This run uses the ASAP7 PDK with modified .lib files. The gates' delay, capacitance and power values were changed, so the results differ from those of the original ASAP7. The other PDK files (.lef, .gds, wire RC) are unchanged.

<file path="src/rtl/dm_arbiter.sv">
// dm_arbiter: two-port round-robin arbiter in front of a single-port data memory.
// Each granted access runs IDLE -> ACC -> WAIT -> DONE, so a request sampled in
// IDLE completes with a done pulse three cycles later.
//
// Ports:
//   clk, rst_n               clock, asynchronous active-low reset
//   req0/1, we0/1            per-port request (held until done) and access type (1 = write)
//   addr0/1, wdata0/1        per-port word address and write data
//   gnt0/1, done0/1          per-port one-cycle grant (ACC) and completion (DONE) pulses
//   rdata0/1                 per-port registered read data, valid in the done cycle
//   err                      address-out-of-range flag, valid in the done cycle
//   we_DM, addrDM, dataDM    data-memory write enable, address, write data
//   outDM                    data-memory read data (registered by the memory)
//
// state | meaning
// IDLE  | waiting for a request; addrDM/dataDM hold the last access
// ACC   | memory access cycle; gnt pulse; write strobe for an in-range write
// WAIT  | memory read data presented on outDM; captured into rdata at exit
// DONE  | done pulse and err flag for the selected port
module dm_arbiter #(
  parameter logic [15:0] ADDR_MAX = 16'd1023
) (
  input  logic        clk,
  input  logic        rst_n,
  input  logic        req0,
  input  logic        req1,
  input  logic        we0,
  input  logic        we1,
  input  logic [15:0] addr0,
  input  logic [15:0] addr1,
  input  logic [15:0] wdata0,
  input  logic [15:0] wdata1,
  output logic        gnt0,
  output logic        gnt1,
  output logic        done0,
  output logic        done1,
  output logic [15:0] rdata0,
  output logic [15:0] rdata1,
  output logic        err,
  output logic        we_DM,
  output logic [15:0] addrDM,
  output logic [15:0] dataDM,
  input  logic [15:0] outDM
);

  typedef enum logic [1:0] {IDLE, ACC, WAIT, DONE} state_t;

  state_t      state, state_nxt;
  logic        sel_q;      // port index of the transaction in flight
  logic        last_q;     // port index granted most recently
  logic        we_q;
  logic [15:0] addr_q;
  logic [15:0] wdata_q;
  logic        sel_nxt;
  logic        start;
  logic        oor;

  assign oor   = (addr_q > ADDR_MAX);
  assign start = (state == IDLE) && (req0 || req1);

  // With both ports requesting, the one not granted last wins.
  always_comb begin
    sel_nxt = 1'b0;
    if (req0 && req1) sel_nxt = ~last_q;
    else if (req1)    sel_nxt = 1'b1;
  end

  always_ff @(posedge clk or negedge rst_n) begin
    if (!rst_n) state <= IDLE;
    else        state <= state_nxt;
  end

  always_comb begin
    state_nxt = state;
    case (state)
      IDLE:    if (req0 || req1) state_nxt = ACC;
      ACC:     state_nxt = WAIT;
      WAIT:    state_nxt = DONE;
      DONE:    state_nxt = IDLE;
      default: state_nxt = IDLE;
    endcase
  end

  // Transaction capture; addr_q/wdata_q drive the memory bus directly and so
  // hold their values through IDLE until the next grant.
  always_ff @(posedge clk or negedge rst_n) begin
    if (!rst_n) begin
      sel_q   <= 1'b0;
      last_q  <= 1'b1;
      we_q    <= 1'b0;
      addr_q  <= '0;
      wdata_q <= '0;
    end else if (start) begin
      sel_q   <= sel_nxt;
      last_q  <= sel_nxt;
      we_q    <= sel_nxt ? we1    : we0;
      addr_q  <= sel_nxt ? addr1  : addr0;
      wdata_q <= sel_nxt ? wdata1 : wdata0;
    end
  end

  // Out-of-range reads return zero instead of whatever the memory produced.
  always_ff @(posedge clk or negedge rst_n) begin
    if (!rst_n) begin
      rdata0 <= '0;
      rdata1 <= '0;
    end else if (state == WAIT && !we_q) begin
      if (sel_q) rdata1 <= oor ? 16'h0000 : outDM;
      else       rdata0 <= oor ? 16'h0000 : outDM;
    end
  end

  // Strobes decode from the state register so an asynchronous reset removes
  // them at once.
  always_comb begin
    gnt0  = 1'b0;
    gnt1  = 1'b0;
    done0 = 1'b0;
    done1 = 1'b0;
    err   = 1'b0;
    we_DM = 1'b0;
    case (state)
      ACC: begin
        gnt0  = ~sel_q;
        gnt1  = sel_q;
        we_DM = we_q && !oor;
      end
      DONE: begin
        done0 = ~sel_q;
        done1 = sel_q;
        err   = oor;
      end
      default: ;
    endcase
  end

  assign addrDM = addr_q;
  assign dataDM = wdata_q;

endmodule

</file>
<file path="config.mk">
export PLATFORM = asap7
export DESIGN_NAME = dm_arbiter
export DESIGN_NICKNAME = d
export VERILOG_FILES = /design/src/rtl/dm_arbiter.sv
export SDC_FILE = /design/constraint.sdc
export NUM_CORES = 1
export LEC_CHECK = 0
export BUFFER_PORTS_ARGS = -buffer_cell BUFx2_ASAP7_75t_R
export CAP_MARGIN = 20
export CORE_MARGIN = 1
export CORE_UTILIZATION = 49
export CORNER = WC
export DETAILED_ROUTE_END_ITERATION = 8
export PLACE_DENSITY = 0.8
export SETUP_SLACK_MARGIN = 5.0
export SYNTH_ARGS = -nofsm -noshare
export SYNTH_HDL_FRONTEND = slang
export SYNTH_SLANG_ARGS = --single-unit
export TNS_END_PERCENT = 100
export WC_NLDM_LIB_FILES = /design/modified/asap7sc7p5t_AO_RVT_SS_nldm_211120.lib /design/modified/asap7sc7p5t_INVBUF_RVT_SS_nldm_220122.lib /design/modified/asap7sc7p5t_OA_RVT_SS_nldm_211120.lib /design/modified/asap7sc7p5t_SIMPLE_RVT_SS_nldm_211120.lib /design/modified/asap7sc7p5t_SEQ_RVT_SS_nldm_220123.lib
</file>
<file path="constraint.sdc">
# times in ps, capacitances in fF
create_clock -name clk -period 1149 [get_ports clk]
set_input_delay 114.9 -clock clk [delete_from_list [all_inputs] [get_ports clk]]
set_output_delay 114.9 -clock clk [all_outputs]
set_load 5 [all_outputs]
</file>
<file path="asap7_excerpts/config.mk">
# Some lines of asap7/config.mk
# A value set with ?= is a default, which the design's own settings replace.
export DONT_USE_CELLS          = *x1p*_ASAP7* *xp*_ASAP7*
export DONT_USE_CELLS          += SDF* ICG*
export MIN_ROUTING_LAYER       ?= M2
export MIN_CLK_ROUTING_LAYER   ?= M4
export MAX_ROUTING_LAYER       ?= M7
</file>
<file path="asap7_excerpts/tech.lef">
# Some lines of asap7/lef/asap7_tech_1x_201209.lef
LAYER M2
  TYPE ROUTING ;
  DIRECTION HORIZONTAL ;
  WIDTH 0.018 ;
  PITCH 0.045 0.036 ;
END M2
LAYER M3
  TYPE ROUTING ;
  DIRECTION VERTICAL ;
  PITCH 0.036 ;
  WIDTH 0.018 ;
END M3
LAYER M4
  TYPE ROUTING ;
  DIRECTION HORIZONTAL ;
  PITCH 0.048 ;
  WIDTH 0.024 ;
END M4
LAYER M5
  TYPE ROUTING ;
  DIRECTION VERTICAL ;
  PITCH 0.048 ;
  WIDTH 0.024 ;
END M5
LAYER M6
  TYPE ROUTING ;
  DIRECTION HORIZONTAL ;
  PITCH 0.064 ;
  WIDTH 0.032 ;
END M6
LAYER M7
  TYPE ROUTING ;
  DIRECTION VERTICAL ;
  PITCH 0.064 ;
  WIDTH 0.032 ;
  TYPE ROUTING ;
  DIRECTION VERTICAL ;
END M7
# Some lines of asap7/lef/asap7sc7p5t_28_R_1x_220121a.lef
SITE asap7sc7p5t
  CLASS CORE ;
  SIZE 0.054 BY 0.270 ;
END asap7sc7p5t
</file>
<file path="asap7_excerpts/setRC.tcl">
# Some lines of asap7/setRC.tcl
# Resistance in kohm and capacitance in fF, per um of wire. Final timing uses extracted values instead.
set_layer_rc -layer M2 -resistance 4.62311E-02 -capacitance 1.84542E-01
set_layer_rc -layer M3 -resistance 3.63251E-02 -capacitance 1.53955E-01
set_layer_rc -layer M4 -resistance 2.03083E-02 -capacitance 1.89434E-01
set_layer_rc -layer M5 -resistance 1.93005E-02 -capacitance 1.71593E-01
set_layer_rc -layer M6 -resistance 1.18619E-02 -capacitance 1.76146E-01
set_layer_rc -layer M7 -resistance 1.25311E-02 -capacitance 1.47030E-01
set_wire_rc -signal -resistance 3.23151E-02 -capacitance 1.73323E-01
set_wire_rc -clock -resistance 5.13971E-02 -capacitance 1.44549E-01
</file>
<file path="asap7_excerpts/modified/cells.lib">
/* Modified .lib (not the original ASAP7 values) */
/* Excerpt of the modified library that the flow read. Cells: for some kinds of gate, the type with
   the most total area after synthesis of run 1. Some cells of the worst setup path after layout of
   run 1 are included. Delay tables are given for some arcs of that path, cut to the rows and
   columns near its slews and loads. The other tables are samples, cut to their first index points.
   Units and nominal conditions, the same in each file, are given once. Everything else is left out.
   */
/* /design/modified/asap7sc7p5t_AO_RVT_SS_nldm_211120.lib (modified) */
library (asap7sc7p5t_AO_RVT_SS_nldm_211120) {
  delay_model : table_lookup;
  capacitive_load_unit (1,ff);
  leakage_power_unit : "1pW";
  time_unit : "1ps";
  voltage_unit : "1V";
  nom_voltage : 0.63;
  lu_table_template (delay_template_7x7_x1) {
    variable_1 : input_net_transition;
    variable_2 : total_output_net_capacitance;
  }
  power_lut_template (power_template_7x7_x1) {
    variable_1 : input_transition_time;
    variable_2 : total_output_net_capacitance;
  }
  cell (AOI22x1_ASAP7_75t_R) {
    area : 0.1458;
    leakage_power () {
      value : 3654.51;
    }
    pin (Y) {
      direction : output;
      function : "(!A1 * !B1) + (!A1 * !B2) + (!A2 * !B1) + (!A2 * !B2)";
      timing () {
        related_pin : "A1";
        timing_sense : negative_unate;
        timing_type : combinational;
        cell_rise (delay_template_7x7_x1) {
          index_1 ("5, 10, 20");
          index_2 ("0.72, 1.44, 2.88");
          values ( \
            "24.8748, 31.5615, 44.8006", \
            "27.0799, 33.6334, 46.9917", \
            "31.4198, 37.8811, 51.3199" \
          );
        }
      }
      internal_power () {
        related_pin : "B2";
        when : "(!A1 * !A2 * B1)";
        rise_power (power_template_7x7_x1) {
          index_1 ("5, 10, 20");
          index_2 ("0.72, 1.44");
          values ( \
            "0.435863, 0.438717", \
            "0.429826, 0.433621", \
            "0.42233, 0.426521" \
          );
        }
      }
    }
    pin (A1) {
      direction : input;
      capacitance : 0.898767;
      rise_capacitance : 0.898767;
      fall_capacitance : 0.886856;
    }
    pin (A2) {
      direction : input;
      capacitance : 1.0211;
      rise_capacitance : 1.0211;
      fall_capacitance : 1.02069;
    }
    pin (B1) {
      direction : input;
      capacitance : 0.820026;
      rise_capacitance : 0.820026;
      fall_capacitance : 0.817408;
    }
    pin (B2) {
      direction : input;
      capacitance : 0.944899;
      rise_capacitance : 0.936153;
      fall_capacitance : 0.944899;
    }
  }
}
/* /design/modified/asap7sc7p5t_INVBUF_RVT_SS_nldm_220122.lib (modified) */
library (asap7sc7p5t_INVBUF_RVT_SS_nldm_211120) {
  lu_table_template (delay_template_7x7_x1) {
    variable_1 : input_net_transition;
    variable_2 : total_output_net_capacitance;
  }
  power_lut_template (power_template_7x7_x1) {
    variable_1 : input_transition_time;
    variable_2 : total_output_net_capacitance;
  }
  cell (BUFx2_ASAP7_75t_R) {
    area : 0.0729;
    pin (Y) {
      direction : output;
      function : "A";
      timing () {
        related_pin : "A";
        timing_sense : positive_unate;
        timing_type : combinational;
        cell_fall (delay_template_7x7_x1) {
          index_1 ("40, 80");
          index_2 ("1.44, 2.88, 5.76, 11.52");
          values ( \
            "43.1883, 48.2171, 56.7154, 72.2152", \
            "55.173, 60.5351, 69.3604, 85.1077" \
          );
        }
      }
    }
    pin (A) {
      direction : input;
      capacitance : 0.39507;
      rise_capacitance : 0.39507;
      fall_capacitance : 0.394973;
    }
  }
  cell (BUFx3_ASAP7_75t_R) {
    area : 0.08748;
    leakage_power () {
      value : 5374.81;
    }
    pin (Y) {
      direction : output;
      function : "A";
    }
    pin (A) {
      direction : input;
      capacitance : 0.458411;
      rise_capacitance : 0.458372;
      fall_capacitance : 0.458411;
    }
  }
  cell (INVx1_ASAP7_75t_R) {
    area : 0.04374;
    leakage_power () {
      value : 1958.83;
    }
    pin (Y) {
      direction : output;
      function : "!A";
      timing () {
        related_pin : "A";
        timing_sense : negative_unate;
        timing_type : combinational;
        cell_rise (delay_template_7x7_x1) {
          index_1 ("5, 10, 20");
          index_2 ("0.72, 1.44");
          values ( \
            "14.904, 21.935", \
            "17.5583, 24.6377", \
            "22.815, 30.0432" \
          );
        }
      }
      internal_power () {
        related_pin : "A";
        rise_power (power_template_7x7_x1) {
          index_1 ("5, 10");
          index_2 ("0.72, 1.44");
          values ( \
            "0.127518, 0.129487", \
            "0.123873, 0.126679" \
          );
        }
      }
    }
    pin (A) {
      direction : input;
      capacitance : 0.549828;
      rise_capacitance : 0.549828;
      fall_capacitance : 0.549206;
    }
  }
}
/* /design/modified/asap7sc7p5t_OA_RVT_SS_nldm_211120.lib (modified) */
library (asap7sc7p5t_OA_RVT_SS_nldm_211120) {
  lu_table_template (delay_template_7x7_x1) {
    variable_1 : input_net_transition;
    variable_2 : total_output_net_capacitance;
  }
  cell (OAI21x1_ASAP7_75t_R) {
    area : 0.11664;
    leakage_power () {
      value : 2711.08;
    }
    pin (Y) {
      direction : output;
      function : "(!A1 * !A2) + (!B)";
      timing () {
        related_pin : "A1";
        timing_sense : negative_unate;
        timing_type : combinational;
        cell_rise (delay_template_7x7_x1) {
          index_1 ("5, 10, 20");
          index_2 ("0.72, 1.44");
          values ( \
            "22.0637, 28.8909", \
            "24.1234, 30.9183", \
            "28.5407, 35.3526" \
          );
        }
      }
    }
    pin (A1) {
      direction : input;
      capacitance : 0.915134;
      rise_capacitance : 0.915134;
      fall_capacitance : 0.906447;
    }
    pin (A2) {
      direction : input;
      capacitance : 0.778187;
      rise_capacitance : 0.778187;
      fall_capacitance : 0.776524;
    }
    pin (B) {
      direction : input;
      capacitance : 1.03913;
      rise_capacitance : 1.03831;
      fall_capacitance : 1.03913;
    }
  }
}
/* /design/modified/asap7sc7p5t_SIMPLE_RVT_SS_nldm_211120.lib (modified) */
library (asap7sc7p5t_SIMPLE_RVT_SS_nldm_211120) {
  lu_table_template (delay_template_7x7_x1) {
    variable_1 : input_net_transition;
    variable_2 : total_output_net_capacitance;
  }
  cell (AND2x2_ASAP7_75t_R) {
    area : 0.08748;
    leakage_power () {
      value : 5623.57;
    }
    pin (Y) {
      direction : output;
      function : "(A * B)";
    }
    pin (A) {
      direction : input;
      capacitance : 0.411696;
      rise_capacitance : 0.411696;
      fall_capacitance : 0.402182;
    }
    pin (B) {
      direction : input;
      capacitance : 0.451157;
      rise_capacitance : 0.450697;
      fall_capacitance : 0.451157;
    }
  }
  cell (AND3x1_ASAP7_75t_R) {
    area : 0.08748;
    pin (Y) {
      direction : output;
      function : "(A * B * C)";
      timing () {
        related_pin : "C";
        timing_sense : positive_unate;
        timing_type : combinational;
        cell_rise (delay_template_7x7_x1) {
          index_1 ("20, 40");
          index_2 ("5.76, 11.52");
          values ( \
            "68.9218, 104.087", \
            "72.5125, 107.684" \
          );
        }
      }
    }
    pin (A) {
      direction : input;
      capacitance : 0.504775;
      rise_capacitance : 0.503282;
      fall_capacitance : 0.504775;
    }
    pin (B) {
      direction : input;
      capacitance : 0.470242;
      rise_capacitance : 0.470242;
      fall_capacitance : 0.461825;
    }
    pin (C) {
      direction : input;
      capacitance : 0.469516;
      rise_capacitance : 0.469516;
      fall_capacitance : 0.459472;
    }
  }
  cell (AND4x1_ASAP7_75t_R) {
    area : 0.10206;
    pin (Y) {
      direction : output;
      function : "(A * B * C * D)";
      timing () {
        related_pin : "A";
        timing_sense : positive_unate;
        timing_type : combinational;
        cell_rise (delay_template_7x7_x1) {
          index_1 ("20, 40, 80");
          index_2 ("0.72, 1.44, 2.88");
          values ( \
            "40.4397, 46.6118, 57.0501", \
            "45.9563, 52.0581, 62.3924", \
            "55.1997, 61.5065, 72.0907" \
          );
        }
      }
    }
    pin (A) {
      direction : input;
      capacitance : 0.508816;
      rise_capacitance : 0.508211;
      fall_capacitance : 0.508816;
    }
    pin (B) {
      direction : input;
      capacitance : 0.470066;
      rise_capacitance : 0.470066;
      fall_capacitance : 0.461961;
    }
    pin (C) {
      direction : input;
      capacitance : 0.466724;
      rise_capacitance : 0.466724;
      fall_capacitance : 0.457211;
    }
    pin (D) {
      direction : input;
      capacitance : 0.484363;
      rise_capacitance : 0.484363;
      fall_capacitance : 0.473618;
    }
  }
  cell (NAND2x1_ASAP7_75t_R) {
    area : 0.08748;
    leakage_power () {
      value : 2162.19;
    }
    pin (Y) {
      direction : output;
      function : "(!A) + (!B)";
      timing () {
        related_pin : "A";
        timing_sense : negative_unate;
        timing_type : combinational;
        cell_rise (delay_template_7x7_x1) {
          index_1 ("5, 10");
          index_2 ("0.72, 1.44");
          values ( \
            "14.9452, 19.6842", \
            "16.5869, 21.3665" \
          );
        }
      }
    }
    pin (A) {
      direction : input;
      capacitance : 0.924899;
      rise_capacitance : 0.924899;
      fall_capacitance : 0.89242;
    }
    pin (B) {
      direction : input;
      capacitance : 0.924444;
      rise_capacitance : 0.924352;
      fall_capacitance : 0.924444;
    }
  }
  cell (NOR2x1_ASAP7_75t_R) {
    area : 0.08748;
    leakage_power () {
      value : 1974.69;
    }
    pin (Y) {
      direction : output;
      function : "(!A * !B)";
    }
    pin (A) {
      direction : input;
      capacitance : 0.676948;
      rise_capacitance : 0.657426;
      fall_capacitance : 0.676948;
    }
    pin (B) {
      direction : input;
      capacitance : 0.688071;
      rise_capacitance : 0.688071;
      fall_capacitance : 0.68683;
    }
  }
  cell (NOR3x1_ASAP7_75t_R) {
    area : 0.16038;
    pin (Y) {
      direction : output;
      function : "(!A * !B * !C)";
      timing () {
        related_pin : "C";
        timing_sense : negative_unate;
        timing_type : combinational;
        cell_fall (delay_template_7x7_x1) {
          index_1 ("160, 320");
          index_2 ("0.72, 1.44");
          values ( \
            "85.6333, 97.191", \
            "123.333, 138.912" \
          );
        }
      }
    }
    pin (A) {
      direction : input;
      capacitance : 0.890388;
      rise_capacitance : 0.890388;
      fall_capacitance : 0.887004;
    }
    pin (B) {
      direction : input;
      capacitance : 0.8631;
      rise_capacitance : 0.837223;
      fall_capacitance : 0.8631;
    }
    pin (C) {
      direction : input;
      capacitance : 0.830614;
      rise_capacitance : 0.799668;
      fall_capacitance : 0.830614;
    }
  }
  cell (OR3x1_ASAP7_75t_R) {
    area : 0.08748;
    leakage_power () {
      value : 2367.43;
    }
    pin (Y) {
      direction : output;
      function : "(A) + (B) + (C)";
      timing () {
        related_pin : "A";
        timing_sense : positive_unate;
        timing_type : combinational;
        cell_rise (delay_template_7x7_x1) {
          index_1 ("5, 10");
          index_2 ("0.72, 1.44");
          values ( \
            "26.1811, 32.8137", \
            "28.5546, 35.2198" \
          );
        }
      }
    }
    pin (A) {
      direction : input;
      capacitance : 0.565654;
      rise_capacitance : 0.565654;
      fall_capacitance : 0.564892;
    }
    pin (B) {
      direction : input;
      capacitance : 0.52623;
      rise_capacitance : 0.519438;
      fall_capacitance : 0.52623;
    }
    pin (C) {
      direction : input;
      capacitance : 0.526767;
      rise_capacitance : 0.517565;
      fall_capacitance : 0.526767;
    }
  }
  cell (TIEHIx1_ASAP7_75t_R) {
    area : 0.04374;
    leakage_power () {
      value : 2.97929;
    }
    pin (H) {
      direction : output;
      function : "1";
    }
  }
  cell (XOR2x2_ASAP7_75t_R) {
    area : 0.16038;
    leakage_power () {
      value : 4970.21;
    }
    pin (Y) {
      direction : output;
      function : "(A * !B) + (!A * B)";
      timing () {
        related_pin : "A";
        timing_sense : positive_unate;
        timing_type : combinational;
        when : "!B";
        cell_rise (delay_template_7x7_x1) {
          index_1 ("5, 10, 20");
          index_2 ("1.44, 2.88");
          values ( \
            "35.3123, 41.8392", \
            "36.8694, 43.3823", \
            "39.5516, 46.0644" \
          );
        }
      }
    }
    pin (A) {
      direction : input;
      capacitance : 0.737112;
      rise_capacitance : 0.681651;
      fall_capacitance : 0.737112;
    }
    pin (B) {
      direction : input;
      capacitance : 0.784006;
      rise_capacitance : 0.784006;
      fall_capacitance : 0.777042;
    }
  }
}
/* /design/modified/asap7sc7p5t_SEQ_RVT_SS_nldm_220123.lib (modified) */
library (asap7sc7p5t_SEQ_RVT_SS_nldm_220123) {
  lu_table_template (delay_template_7x7) {
    variable_1 : input_net_transition;
    variable_2 : total_output_net_capacitance;
  }
  power_lut_template (passive_power_template_7x1) {
    variable_1 : input_transition_time;
  }
  cell (DFFASRHQNx1_ASAP7_75t_R) {
    area : 0.37908;
    leakage_power () {
      value : 5526.06;
    }
    pin (QN) {
      direction : output;
      function : "IQN";
      timing () {
        related_pin : "CLK";
        timing_sense : non_unate;
        timing_type : rising_edge;
        cell_rise (delay_template_7x7) {
          index_1 ("40, 80");
          index_2 ("1.44, 2.88, 5.76");
          values ( \
            "131.584, 150.048, 180.629", \
            "146.516, 164.984, 195.565" \
          );
        }
      }
    }
    pin (CLK) {
      direction : input;
      capacitance : 0.325487;
      rise_capacitance : 0.325487;
      fall_capacitance : 0.325047;
      internal_power () {
        when : "(!D * !RESETN * !SETN * !QN)";
        rise_power (passive_power_template_7x1) {
          index_1 ("5, 10");
          values ( \
            "0.165569, 0.164343" \
          );
        }
      }
    }
    pin (D) {
      direction : input;
      capacitance : 0.395858;
      rise_capacitance : 0.395858;
      fall_capacitance : 0.39127;
    }
    pin (RESETN) {
      direction : input;
      capacitance : 0.528019;
      rise_capacitance : 0.528019;
      fall_capacitance : 0.525799;
    }
    pin (SETN) {
      direction : input;
      capacitance : 0.769807;
      rise_capacitance : 0.769807;
      fall_capacitance : 0.769425;
    }
    ff (IQN,IQNN) {
      clear : "!SETN";
      clocked_on : "CLK";
      next_state : "!D";
      preset : "!RESETN";
    }
  }
}
</file>
(results with the modified .lib)
Yosys cells after proc, flatten, opt, wreduce, memory -nomap -nowiden
Index checks and enable logic that the tools add are counted.
{ "word_totals": {"ff_bits": 69, "inputBits": 86, "output_inout_bits": 70, "wordCells": 39} }
{ "classes": {"n_lt_le_gt_ge": 1, "bitwise": 2, "reduce_logical": 10, "muxes": 14, "eq_ne": 4} }
{ "ops": {"columns": ["op", "n"], "rows": [
  ["$mux 16", 3],
  ["$gt 16x10->1 const B", 1],
  ["$mux 1", 9],
  ["$pmux 2 s4", 1],
  ["$eq 2x2->1 const B", 2],
  ["$logic_and 1x1->1", 4],
  ["$reduce_and 2->1", 2],
  ["$eq 2x1->1 const B", 1],
  ["$logic_not 1->1", 2],
  ["$logic_not 2->1", 1],
  ["$mux 2", 1],
  ["$ne 2x1->1 const B", 1],
  ["$not 1->1", 2],
  ["$logic_or 1x1->1", 1]
]} }

Longest topological paths before layout
Gate-level depths: netlist of run 1.
{ "logic_depth": {"depth_word": 4, "depth_mapped": 6, "mapped_depth_nobuf": 4} }

Worst setup path after synthesis of run 1
Ideal clock, no wire load.
{ "synth_timing": {"path_kind": "flip-flop to output port", "start": "register addr_q[11], in the netlist addrDM[11]", "end": "output err", "arrival_ps": 365.0, "required_time_ps": 1034.1, "n_path_buf": 1, "path_stages_with_launch": 5, "path_slack_ps": 669.1, "path_cell_list": "DFFASRHQNx1 > AND4x1 > AND3x1 > BUFx2 > NOR3x1"} }
{ "synth_via": {"elab_chain_len": 2} }
{ "synth_lines": {"columns": ["item", "line_no", "source"], "rows": [
  ["start: declaration", "52", "logic [15:0] addr_q;"],
  ["start signal: assignment", "97", "addr_q <= sel_nxt ? addr1 : addr0;"],
  ["$gt 16x10->1", "58", "assign oor = (addr_q > ADDR_MAX);"],
  ["$mux 1", "122", "case (state)"],
  ["end: declaration", "39", "output logic err,"]
]} }
No other way between the ends.

Worst setup path after layout of run 1
Same ends and word-level chain as after synthesis.

The excerpt's cells in the synthesized netlist of run 1
{ "synth_cell_usage": {"columns": ["cell_type", "n", "area_um2"], "rows": [
  ["DFFASRHQNx1", 69, 26.157],
  ["AOI22x1", 33, 4.811],
  ["INVx1", 70, 3.062],
  ["NAND2x1", 33, 2.887],
  ["NOR2x1", 32, 2.799],
  ["AND2x2", 18, 1.575],
  ["BUFx3", 13, 1.137],
  ["AND3x1", 6, 0.525],
  ["BUFx2", 7, 0.510],
  ["AND4x1", 4, 0.408],
  ["OAI21x1", 3, 0.350],
  ["OR3x1", 2, 0.175],
  ["NOR3x1", 1, 0.160],
  ["XOR2x2", 1, 0.160],
  ["TIEHIx1", 1, 0.044],
  ["other types (7)", 72, 7.421],
  ["all cells", 365, 52.182]
]} }

Slew, load and delay along the final worst setup path of run 1
Extracted parasitics: loads include the wires, and delays are computed at the effective capacitance, not at the whole load.
{ "layout_path_start": {"path_kind": "flip-flop to output port", "launch_clock_arrival_ps": 90.8} }
{ "layout_arcs": {"columns": ["cell_type", "arc", "edges", "input_wire_delay_ps", "in_slew_ps", "output_load_fF", "arc_delay_ps"], "rows": [
  ["DFFASRHQNx1", "CLK to QN", "rise to rise", 0.0, 41.5, 2.37, 144.0],
  ["AND4x1", "A to Y", "rise to rise", 0.2, 76.1, 0.53, 52.7],
  ["AND3x1", "C to Y", "rise to rise", 0.0, 20.3, 11.30, 100.9],
  ["NOR3x1", "C to Y", "rise to fall", 4.4, 168.1, 0.44, 82.9],
  ["BUFx2", "A to Y", "fall to fall", 0.0, 77.3, 5.30, 66.7]
]} }
{ "layout_capture": {"arrival_ps": 543.3, "required_time_ps": 1034.1, "path_slack_ps": 490.8} }

(results with the modified .lib)
==> metrics.json, run 1 <==
{
  "outcome": {
    "run_status": "finished, final reports clean"
  },
  "clocking": {
    "tritoncts_num_sinks": 69,
    "cts_max_level": 3,
    "cts_hold_buffers": 0,
    "number_of_buffers_between_clock_root_and_the_deepest_sink": 2,
    "number_of_buffers_inserted_during_clock_tree_synthesis": 9,
    "cts_post_setup_buffers_inserted": 0,
    "cts.clk_slew.worst_paths_ps": 42,
    "cts_root_buffer": "BUFx2_ASAP7_75t_R",
    "cts_tree": "done",
    "cts_resized": 0,
    "clock_latency_ps": 93
  },
  "route": {
    "drt_first_iter_violations": 73,
    "route.layer.m2.wl_um": 366,
    "m4RoutedLength_um": 188,
    "average_routed_wire_per_standard_cell_um": 1.67,
    "postRouteWirelength_um": 1110,
    "detailroute.wirelength.m3_um": 480,
    "routed-via-count": 3929,
    "detailedRoute.firstPassIterationCount": 3,
    "antenna_left": 0,
    "via_per_inst": 5.94,
    "detail_route.drc_violations": 0
  },
  "floorplan": {
    "fp.dieArea_um2": 152,
    "floorplan.initialDensity_pct": 50.9,
    "die_h_um": 12.3,
    "die_w_um": 12.3,
    "core_region_area_um2": 102,
    "ios": 156,
    "core.rowCount": 37
  },
  "global_route": {
    "globalRoutem2Util_pct": 18.6,
    "wire_length_of_the_first_global_routing_pass_um": 1790,
    "total_overflow_reported_by_the_global_router": 0,
    "globalRoutem4Util_pct": 6.16,
    "top_usage_layer": "M2",
    "grt.m3_usage_pct": 16.4,
    "track_usage_pct": 9.07,
    "grt_pass1_vias": 3883,
    "maximum_number_of_pins_on_one_net_before_global_route_repair": 70
  },
  "sta": {
    "final.period_utilization_pct": 57.3,
    "final-max-slew-violation-count": 0,
    "tns_ps": 0,
    "final-setup-viol-count": 0,
    "layout_min_cycle_time_ps": 658,
    "actual_transition_at_the_worst_max_transition_pin_ps": 168,
    "timing.final.hold_violations": 0,
    "rsz0062_at_grt": "false",
    "worst_clk_skew_ps": 9.27,
    "slew_headroom_pct": 47.5,
    "timing.fmax_mhz": 1520,
    "hold-worst-slack_ps": 25.5
  },
  "setup_path": {
    "critical_path_max_stage_delay_ps": 144,
    "setup.worst_path.class": "flop to output pin",
    "worst_setup_path_startpoint": "addrDM[11]",
    "rr_startpoint": "state[1]",
    "worstPathArrival_ps": 543,
    "worst_setup_path_start_kind": "flop",
    "worst_path_buf_inv": 1,
    "timing.critical_path.to_type": "output pin",
    "ff2ff_setup_slack_ps": 625,
    "critical-path-top-delay-family": "simple AND/OR/NAND/NOR gates",
    "critical_path.cell_chain": "AND4x1 -> AND3x1 -> NOR3x1 -> BUFx2",
    "slowest_stage": "DFFASRHQNx1_ASAP7_75t_R",
    "worstPathMaxFanout": 18,
    "cp_data_required_time_ps": 1034
  },
  "logic_synthesis": {
    "synth_cells": 365,
    "synth_seq_cells": 69,
    "ys_seq_area_share_pct": 50.1,
    "fraction_of_synthesized_cell_area_in_xor_and_xnor_cells_pct": 0.307,
    "yosys_warnings": 1,
    "synth_compound_gate_area_share_pct": 23.1,
    "synth_area_um2": 52.2,
    "synth-simple-area-share_pct": 16.3,
    "syn_area_cell_um2": 0.143,
    "dominant_combinational_cell_family_by_area_after_synthesis": "compound AO/OA/AOI/OAI gates",
    "synth-adder-area-share_pct": 0,
    "yosysUniqueCellTypes": 22
  },
  "pwr": {
    "power_leakage_nw": 1250,
    "power-per-cell-area_nw_per_um2": 3050,
    "vdd_ir_drop_max_uv": 1470
  },
  "run": {
    "drv_cap": 0
  },
  "placed_design": {
    "port-buffer-count": 155,
    "gp_congestion": 0.555,
    "post-dp-hpwl_um": 853
  },
  "finish": {
    "final_net_count": 668,
    "drive_gt1_share_pct": 33.9,
    "syn_to_final_growth_pct": 31.8,
    "antenna_cells_inserted": 0
  },
  "worst_hold_path": {
    "hold_path.class": "input pin to async pin"
  }
}
power by group:
part	total [W]	internal, W	leakage, nW	switching (W)
Combinational	0.000116	0.0000456	1010	0.0000694
Clock	0.0000250	0.0000107	33.3	0.0000143
Sequential	0.0000686	0.0000542	213	0.0000142
Total	0.000210	0.000110	1250	0.0000979
cell usage in the layout, fill, tap and decap left out:
| master | Yosys | routed |
|---|---|---|
| INVx2_ASAP7_75t_R | 1 | 2 |
| AND2x2_ASAP7_75t_R | 18 | 18 |
| INVx1_ASAP7_75t_R | 70 | 70 |
| AOI22x1_ASAP7_75t_R | 33 | 33 |
| AOI21x1_ASAP7_75t_R | 33 | 33 |
| XOR2x2_ASAP7_75t_R | 1 | 1 |
| BUFx6f_ASAP7_75t_R | 1 | 7 |
| DFFASRHQNx1_ASAP7_75t_R | 69 | 69 |
| NAND2x1_ASAP7_75t_R | 33 | 33 |
| BUFx3_ASAP7_75t_R | 13 | 1 |
| NOR3x1_ASAP7_75t_R | 1 | 1 |
| AO21x1_ASAP7_75t_R | 32 | 32 |
| TIEHIx1_ASAP7_75t_R | 1 | 69 |
| OR3x1_ASAP7_75t_R | 2 | 2 |
| AO32x1_ASAP7_75t_R | 1 | 1 |
| BUFx8_ASAP7_75t_R | 0 | 1 |
| OA21x2_ASAP7_75t_R | 1 | 1 |
| AND3x1_ASAP7_75t_R | 6 | 6 |
| NOR2x1_ASAP7_75t_R | 32 | 32 |
| AND4x1_ASAP7_75t_R | 4 | 4 |
| BUFx2_ASAP7_75t_R | 7 | 168 |
| OAI21x1_ASAP7_75t_R | 3 | 3 |
state kept, by name, summed over array words and instances (netlist names):
name	count
addrDM	16
dataDM	16
last_q	1
rdata0	16
rdata1	16
sel_q	1
state	2
we_q	1
metal layers:
metal / up-vias / part of all wire [%]
M1: 1522 / -
M2: 2047 / 33
M3: 291 / 43
M4: 69 / 17
M5: 0 / 6.4
M6: 0 / 0
M7: - / 0
final cells by class:
type                    count  area (um^2)
fillers                   572         33.7
flip-flops and latches     69         26.2
multi-input cells         200         20.7
repair buffers            162         12.3
inverters                  71         3.12
tie cells                  69         3.02
well taps                  74         2.16
clock buffers              15         1.20
clock inverters             1       0.0583
Yosys cell counts:
library cell	count	area share [%]
BUFx2_ASAP7_75t_R	7	0.98
AOI21x1_ASAP7_75t_R	33	7.4
BUFx4f_ASAP7_75t_R	3	0.67
NOR2x1_ASAP7_75t_R	32	5.4
DFFASRHQNx1_ASAP7_75t_R	69	50
AND4x1_ASAP7_75t_R	4	0.78
OA21x2_ASAP7_75t_R	1	0.20
AOI22x1_ASAP7_75t_R	33	9.2
NAND2x1_ASAP7_75t_R	33	5.5
XOR2x2_ASAP7_75t_R	1	0.31
BUFx3_ASAP7_75t_R	13	2.2
AO32x1_ASAP7_75t_R	1	0.22
AND3x1_ASAP7_75t_R	6	1.0
TIEHIx1_ASAP7_75t_R	1	0.084
INVx1_ASAP7_75t_R	70	5.9
INVx2_ASAP7_75t_R	1	0.11
AO21x1_ASAP7_75t_R	32	5.4
AND2x2_ASAP7_75t_R	18	3.0
BUFx6f_ASAP7_75t_R	1	0.28
NOR3x1_ASAP7_75t_R	1	0.31
OAI21x1_ASAP7_75t_R	3	0.67
OR3x1_ASAP7_75t_R	2	0.34
path summary, 6_finish.rpt:
check	end	cells after the start
max	err	4
min in group clk	dataDM[7]	3
max reg2reg	dataDM[9]	5
max in group asynchronous	last_q	2
min	rdata1[4]	2
min reg2reg	addrDM[5]	1
through the flow:
step           instance area [um^2]  setup WS, ps  total power, W  utilization, %  cells
2_1_floorplan                  55.2           669        0.000161               -    433
3_3_place_gp                   67.5           603        0.000185            65.9    645
3_5_place_dp                   67.5           596        0.000186            65.9    645
4_1_cts                        68.8           482        0.000211            67.1    661
5_1_grt                        68.8           452        0.000219            67.1    661
6_report                       68.8           491        0.000210            67.1    661
kinds of logic after synthesis:
logic type,Yosys count
other,1
AOI/OAI and AO/OA,103
xor gates and xnor gates,1
DFF,69
and+or+nand+nor,96
buffers and inverters,95
Note: power is estimated with default switching activity, not from simulation.
==> run 2, diff against run 1 <==
--- a/config.mk
+++ b/config.mk
@@ -5,13 +5,14 @@
 export SDC_FILE = /design/constraint.sdc
 export NUM_CORES = 1
 export LEC_CHECK = 0
+export ABC_AREA = 1
 export BUFFER_PORTS_ARGS = -buffer_cell BUFx2_ASAP7_75t_R
 export CAP_MARGIN = 20
 export CORE_MARGIN = 1
 export CORE_UTILIZATION = 49
 export CORNER = WC
 export DETAILED_ROUTE_END_ITERATION = 8
-export PLACE_DENSITY = 0.8
+export PLACE_DENSITY = 0.76
 export SETUP_SLACK_MARGIN = 5.0
 export SYNTH_ARGS = -nofsm -noshare
 export SYNTH_HDL_FRONTEND = slang
==> constraint.sdc (replaced) <==
# times in ps, capacitances in fF
create_clock -name clk -period 645 [get_ports clk]
set_input_delay 64.5 -clock clk [delete_from_list [all_inputs] [get_ports clk]]
set_output_delay 64.5 -clock clk [all_outputs]
set_load 5 [all_outputs]
(results with the modified .lib)
==> metrics.json, run 2 <==
{
  "sta": {
    "rsz0062_at_grt": "false",
    "slew_headroom_pct": 35.2,
    "layout_min_cycle_time_ps": 555,
    "worst_clk_skew_ps": 6.33,
    "timing.fmax_mhz": 1800,
    "final-max-slew-violation-count": 0,
    "final-setup-viol-count": 0,
    "final.period_utilization_pct": 86.0,
    "actual_transition_at_the_worst_max_transition_pin_ps": 207,
    "timing.final.hold_violations": 0,
    "tns_ps": 0,
    "worst_slack_ps": 90.4
  },
  "setup_path": {
    "setup.worst_path.class": "flop to flop",
    "cp_data_required_time_ps": 730,
    "worst_setup_path_start_kind": "flop",
    "worstPathMaxFanout": 17,
    "critical_path.cell_chain": "INVx5 -> NAND3x2 -> NOR2x2 -> BUFx6f -> NAND2x1 -> NAND2x1",
    "timing.critical_path.to_type": "flop",
    "critical_path_max_stage_delay_ps": 183,
    "crit_path_frequent_cell": "NAND2x1_ASAP7_75t_R",
    "worst_path_buf_inv": 2,
    "critical-path-top-delay-family": "simple AND/OR/NAND/NOR gates",
    "slowest_stage": "DFFASRHQNx1_ASAP7_75t_R",
    "worstPathArrival_ps": 640
  },
  "route": {
    "detail_route.drc_violations": 0,
    "average_routed_wire_per_standard_cell_um": 1.61,
    "drt_first_iter_violations": 74,
    "antenna_left": 0,
    "detailedRoute.firstPassIterationCount": 3,
    "routed-via-count": 4876,
    "postRouteWirelength_um": 1360,
    "via_per_inst": 5.77
  },
  "placed_design": {
    "post-dp-hpwl_um": 1080,
    "place_ws_ps": 96.0,
    "port-buffer-count": 155,
    "gp_congestion": 0.535
  },
  "finish": {
    "most_common_cell_after_layout_fill_and_taps_aside": "BUFx2_ASAP7_75t_R",
    "antenna_cells_inserted": 0,
    "mostFrequentLayoutCells": "BUFx2_ASAP7_75t_R, NAND2x1_ASAP7_75t_R, INVx1_ASAP7_75t_R, DFFASRHQNx1_ASAP7_75t_R, TIEHIx1_ASAP7_75t_R",
    "multi_input_area_um2": 34.4,
    "area.sequential_um2": 26.2,
    "syn_to_final_growth_pct": 24.3,
    "drive_gt1_share_pct": 29.2,
    "final_net_count": 840,
    "fillerInstances": 789
  },
  "floorplan": {
    "floorplan.initialDensity_pct": 50.8,
    "ios": 156,
    "die_h_um": 14.0,
    "die_w_um": 14.0,
    "core.rowCount": 43,
    "fp.dieArea_um2": 195,
    "core_region_area_um2": 138
  },
  "clocking": {
    "cts_post_setup_buffers_inserted": 0,
    "cts_tree": "done",
    "cts_root_buffer": "BUFx4_ASAP7_75t_R",
    "number_of_buffers_between_clock_root_and_the_deepest_sink": 2,
    "number_of_buffers_inserted_during_clock_tree_synthesis": 9,
    "tritoncts_num_sinks": 69,
    "cts.clk_slew.worst_paths_ps": 33,
    "clock_latency_ps": 93,
    "cts_max_level": 3
  },
  "worst_hold_path": {
    "hold_path.class": "input pin to async pin"
  },
  "pwr": {
    "power-per-cell-area_nw_per_um2": 6490,
    "power_leakage_nw": 1440,
    "vdd_ir_drop_max_uv": 2980
  },
  "logic_synthesis": {
    "ys_seq_area_share_pct": 37.4,
    "yosysUniqueCellTypes": 26,
    "synth-async-reset-ratio_pct": 100,
    "yosys_warnings": 1,
    "yosys.area.top_type": "DFFASRHQNx1_ASAP7_75t_R",
    "synth_seq_cells": 69,
    "syn_area_cell_um2": 0.130,
    "synth_cells": 538,
    "netlist.area_leader.share_pct": 37.4,
    "yosys.cell_count.top_type": "NAND2x1_ASAP7_75t_R",
    "ys.flop_type": "DFFASRHQNx1_ASAP7_75t_R",
    "synth_area_um2": 70.0,
    "ys_top_cells_by_count": "NAND2x1_ASAP7_75t_R, INVx1_ASAP7_75t_R, DFFASRHQNx1_ASAP7_75t_R",
    "ys_top_cells_by_area": "DFFASRHQNx1_ASAP7_75t_R, NAND2x1_ASAP7_75t_R, NAND3x1_ASAP7_75t_R"
  },
  "outcome": {
    "run_status": "finished, final reports clean"
  },
  "global_route": {
    "wire_length_of_the_first_global_routing_pass_um": 2210,
    "grt_pass1_vias": 4822,
    "total_overflow_reported_by_the_global_router": 0,
    "maximum_number_of_pins_on_one_net_before_global_route_repair": 50,
    "track_usage_pct": 8.82
  },
  "run": {
    "drv_cap": 0
  }
}
-- run 2: metrics by stage --
| stage | std cells | area, um^2 | total power (W) | hold slack, ps | utilization, % |
|---|---|---|---|---|---|
| 3_3_place_gp | 828 | 85.2 | 0.000506 | 95.0 | 61.8 |
| 5_1_grt | 845 | 87.0 | 0.000590 | 11.1 | 63.1 |
| 6_report | 845 | 87.0 | 0.000565 | 8.64 | 63.1 |
| 2_1_floorplan | 606 | 73.0 | 0.000445 | 5.81 | - |
| 3_5_place_dp | 828 | 85.2 | 0.000510 | 95.3 | 61.8 |
| 4_1_cts | 845 | 87.0 | 0.000570 | 9.48 | 63.1 |
-- run 2: area by class of cell --
type / instances / area share [%]
clock buffer: 13 / 1.74
clock inverter: 3 / 0.218
inverter: 136 / 7.02
multi-input combinational: 301 / 39.5
sequential: 69 / 30.1
tap: 86 / 2.88
tie: 69 / 3.47
timing repair buffer: 168 / 15.1
-- run 2: worst paths after layout --
kind | slack [ps] | depth (start not counted) | startpoint | end
setup / recovery | 90 | 6 | state[1] | rdata1[12]
hold / removal | 9 | 2 | rst_n | addrDM[8]
setup reg to reg | 90 | 6 | state[1] | rdata1[12]
hold reg to reg | 124 | 1 | last_q | last_q
max in group asynchronous | 469 | 3 | rst_n | last_q
min in group clk | 17 | 4 | outDM[14] | rdata0[14]
-- run 2: cells by family (layout without fill, tap and decap cells) --
kind of cell              after synthesis  count (layout)  share of synthesized area [%]
AOI/OAI and AO/OA                      35              35                           5.83
xor gates and xnor gates                1               1                          0.229
buffers and inverters                 167             320                           13.5
DFF                                    69              69                           37.4
other                                   1              69                         0.0625
and+or+nand+nor                       265             265                           43.1
-- run 2: per-layer routing --
layer,global-route usage (%),share of wire [%],wire length [um],vias to the layer above
M1,-,-,-,1952
M2,18.7,35,481,2530
M3,16.9,46,625,309
M4,3.80,12,167,85
M5,4.13,6.3,86,0
M6,0,0,0,0
M7,0,0,0,-
-- run 2: timing repair --
| item | CTS | global route |
|---|---|---|
| endpoints found under the hold margin | 48 | 0 |
| hold buffers | 1 | 0 |
| gates resized for setup | 0 | 0 |
-- run 2: power by group --
part / switching [W] / internal (W)
clock: 0.0000281 / 0.0000310
combinational: 0.000251 / 0.000115
sequential: 0.0000175 / 0.000120
total: 0.000297 / 0.000266
-- run 2: worst register-to-register path: cells and delay by family (launching register included) --
kind                   cells  stage delay [ps]
buffers and inverters      2              124
and+or+nand+nor            4              240
DFF                        1              183
==> run 3, diff against run 2 <==
--- a/config.mk
+++ b/config.mk
@@ -5,14 +5,13 @@
 export SDC_FILE = /design/constraint.sdc
 export NUM_CORES = 1
 export LEC_CHECK = 0
-export ABC_AREA = 1
 export BUFFER_PORTS_ARGS = -buffer_cell BUFx2_ASAP7_75t_R
 export CAP_MARGIN = 20
 export CORE_MARGIN = 1
 export CORE_UTILIZATION = 49
 export CORNER = WC
 export DETAILED_ROUTE_END_ITERATION = 8
-export PLACE_DENSITY = 0.76
+export PLACE_DENSITY = 0.8
 export SETUP_SLACK_MARGIN = 5.0
 export SYNTH_ARGS = -nofsm -noshare
 export SYNTH_HDL_FRONTEND = slang
(results with the modified .lib)
==> metrics.json, run 3 (same netlist as run 1, synthesis figures left out) <==
{
  "finish": {
    "final_net_count": 718,
    "stdcell_area_um2": 72.7,
    "syn_to_final_growth_pct": 39.3,
    "mostFrequentLayoutCells": "BUFx2_ASAP7_75t_R, INVx1_ASAP7_75t_R, DFFASRHQNx1_ASAP7_75t_R, TIEHIx1_ASAP7_75t_R",
    "most_common_cell_after_layout_fill_and_taps_aside": "BUFx2_ASAP7_75t_R",
    "drive_gt1_share_pct": 39.0,
    "antenna_cells_inserted": 0
  },
  "sta": {
    "tns_ps": 0,
    "worst_slack_ps": 99.5,
    "layout_min_cycle_time_ps": 545,
    "final-setup-viol-count": 0,
    "actual_transition_at_the_worst_max_transition_pin_ps": 212,
    "timing.fmax_mhz": 1830,
    "slew_headroom_pct": 33.6,
    "timing.final.hold_violations": 0,
    "final-max-slew-violation-count": 0,
    "rsz0062_at_grt": "false",
    "hold-worst-slack_ps": 11.5,
    "worst_clk_skew_ps": 7.75,
    "final.period_utilization_pct": 84.6
  },
  "global_route": {
    "total_overflow_reported_by_the_global_router": 0,
    "wire_length_of_the_first_global_routing_pass_um": 1900,
    "track_usage_pct": 9.77,
    "grt_pass1_vias": 4051,
    "maximum_number_of_pins_on_one_net_before_global_route_repair": 40
  },
  "floorplan": {
    "floorplan.initialDensity_pct": 50.9,
    "fp.dieArea_um2": 152,
    "ios": 156,
    "core.rowCount": 37,
    "die_h_um": 12.3,
    "core_region_area_um2": 102,
    "die_w_um": 12.3
  },
  "clocking": {
    "tritoncts_num_sinks": 69,
    "clock_latency_ps": 94,
    "cts.clk_slew.worst_paths_ps": 45,
    "cts_resized": 0,
    "number_of_buffers_inserted_during_clock_tree_synthesis": 9,
    "cts_root_buffer": "BUFx2_ASAP7_75t_R",
    "cts_max_level": 3,
    "number_of_buffers_between_clock_root_and_the_deepest_sink": 2,
    "cts_tree": "done"
  },
  "pwr": {
    "power_leakage_nw": 1360,
    "vdd_ir_drop_max_uv": 2020,
    "power-per-cell-area_nw_per_um2": 5290
  },
  "route": {
    "detail_route.drc_violations": 0,
    "route.layer.m2.wl_um": 390,
    "drt_first_iter_violations": 102,
    "top_layer_used": "M5",
    "antenna_left": 0,
    "m4RoutedLength_um": 198,
    "average_routed_wire_per_standard_cell_um": 1.72,
    "postRouteWirelength_um": 1220,
    "detailedRoute.firstPassIterationCount": 4,
    "routed-via-count": 4251,
    "via_per_inst": 5.99,
    "detailroute.wirelength.m3_um": 560
  },
  "placed_design": {
    "gp_congestion": 0.542,
    "port-buffer-count": 155,
    "place_ws_ps": 141,
    "post_dp_area_um2": 67.8,
    "post-dp-hpwl_um": 869
  },
  "worst_hold_path": {
    "hold_path.class": "input pin to flop"
  },
  "run": {
    "drv_cap": 0
  },
  "outcome": {
    "run_status": "finished, final reports clean"
  },
  "setup_path": {
    "worst_setup_path_start_kind": "flop",
    "setup.worst_path.class": "flop to output pin",
    "worstPathArrival_ps": 481,
    "worstPathMaxFanout": 18,
    "timing.critical_path.to_type": "output pin",
    "cp_data_required_time_ps": 581
  }
}
==> run 3: changes by cell type in the layout (fill, tap and decap cells not counted), sizes merged, moves of 27 or more <==
| cell | before | now |
|---|---|---|
| AOI21 | 1 | 33 |
| BUF | 181 | 226 |
| AOI22 | 0 | 33 |
| NOR2 | 5 | 32 |
| AO21 | 0 | 32 |
| INV | 139 | 72 |
| NAND2 | 166 | 33 |
| OAI21 | 34 | 3 |
| NAND3 | 68 | 0 |
==> run 3: report_power, final <==
group	leakage (nW)	switching, W	total, W	internal (W)
sequential	213	0.0000242	0.000121	0.0000965
combinational	1110	0.000128	0.000215	0.0000853
clock	40.5	0.0000256	0.0000488	0.0000232
==> run 3: layer usage <==
layer | GRT usage, % | vias to the layer above
M3 | 18.0 | 361
M5 | 4.67 | 0
M7 | 0 | -
M1 | - | 1621
M4 | 5.61 | 74
M2 | 20.4 | 2195
M6 | 0 | 0
==> run 3: path summary, 6_finish.rpt <==
kind                            start    endpoint  slack [ps]  depth (start not counted)
setup / recovery           addrDM[13]         err         100                          5
hold / removal              addr1[14]  addrDM[14]          11                          3
setup reg to reg               last_q  dataDM[10]         127                          4
hold reg to reg             addrDM[2]   addrDM[2]         117                          1
max in group asynchronous       rst_n  dataDM[10]         515                          4
min in group asynchronous       rst_n   dataDM[0]          24                          4
==> run 3: area by class of cell <==
class	instances	area [um^2]
fillers	527	29.8
flip-flops and latches	69	26.2
multi-input cells	200	20.7
repair buffers	212	16.1
inverters	71	3.12
tie cells	69	3.02
well taps	74	2.16
clock buffers	14	1.33
clock inverters	1	0.0583
==> run 3: metrics by stage <==
step	total power, W	std cells	util, %
floorplan	0.000286	433	-
global placement	0.000329	647	66.1
detailed placement	0.000333	647	66.1
CTS	0.000383	694	69.8
global route	0.000401	710	70.9
finish	0.000385	710	70.9
==> run 3: worst max-delay path, stage by stage, from the launching register on <==
cell                     delay, ps
DFFASRHQNx1_ASAP7_75t_R        145
AND4x1_ASAP7_75t_R              52
AND3x1_ASAP7_75t_R              37
BUFx6f_ASAP7_75t_R              41
NOR3x1_ASAP7_75t_R              45
BUFx2_ASAP7_75t_R               64
==> run 3: timing repair <==
| item | in CTS | in global routing |
|---|---|---|
| hold endpoints to repair | 65 | 16 |
| hold buffers | 32 | 16 |
| setup buffers | 0 | 0 |
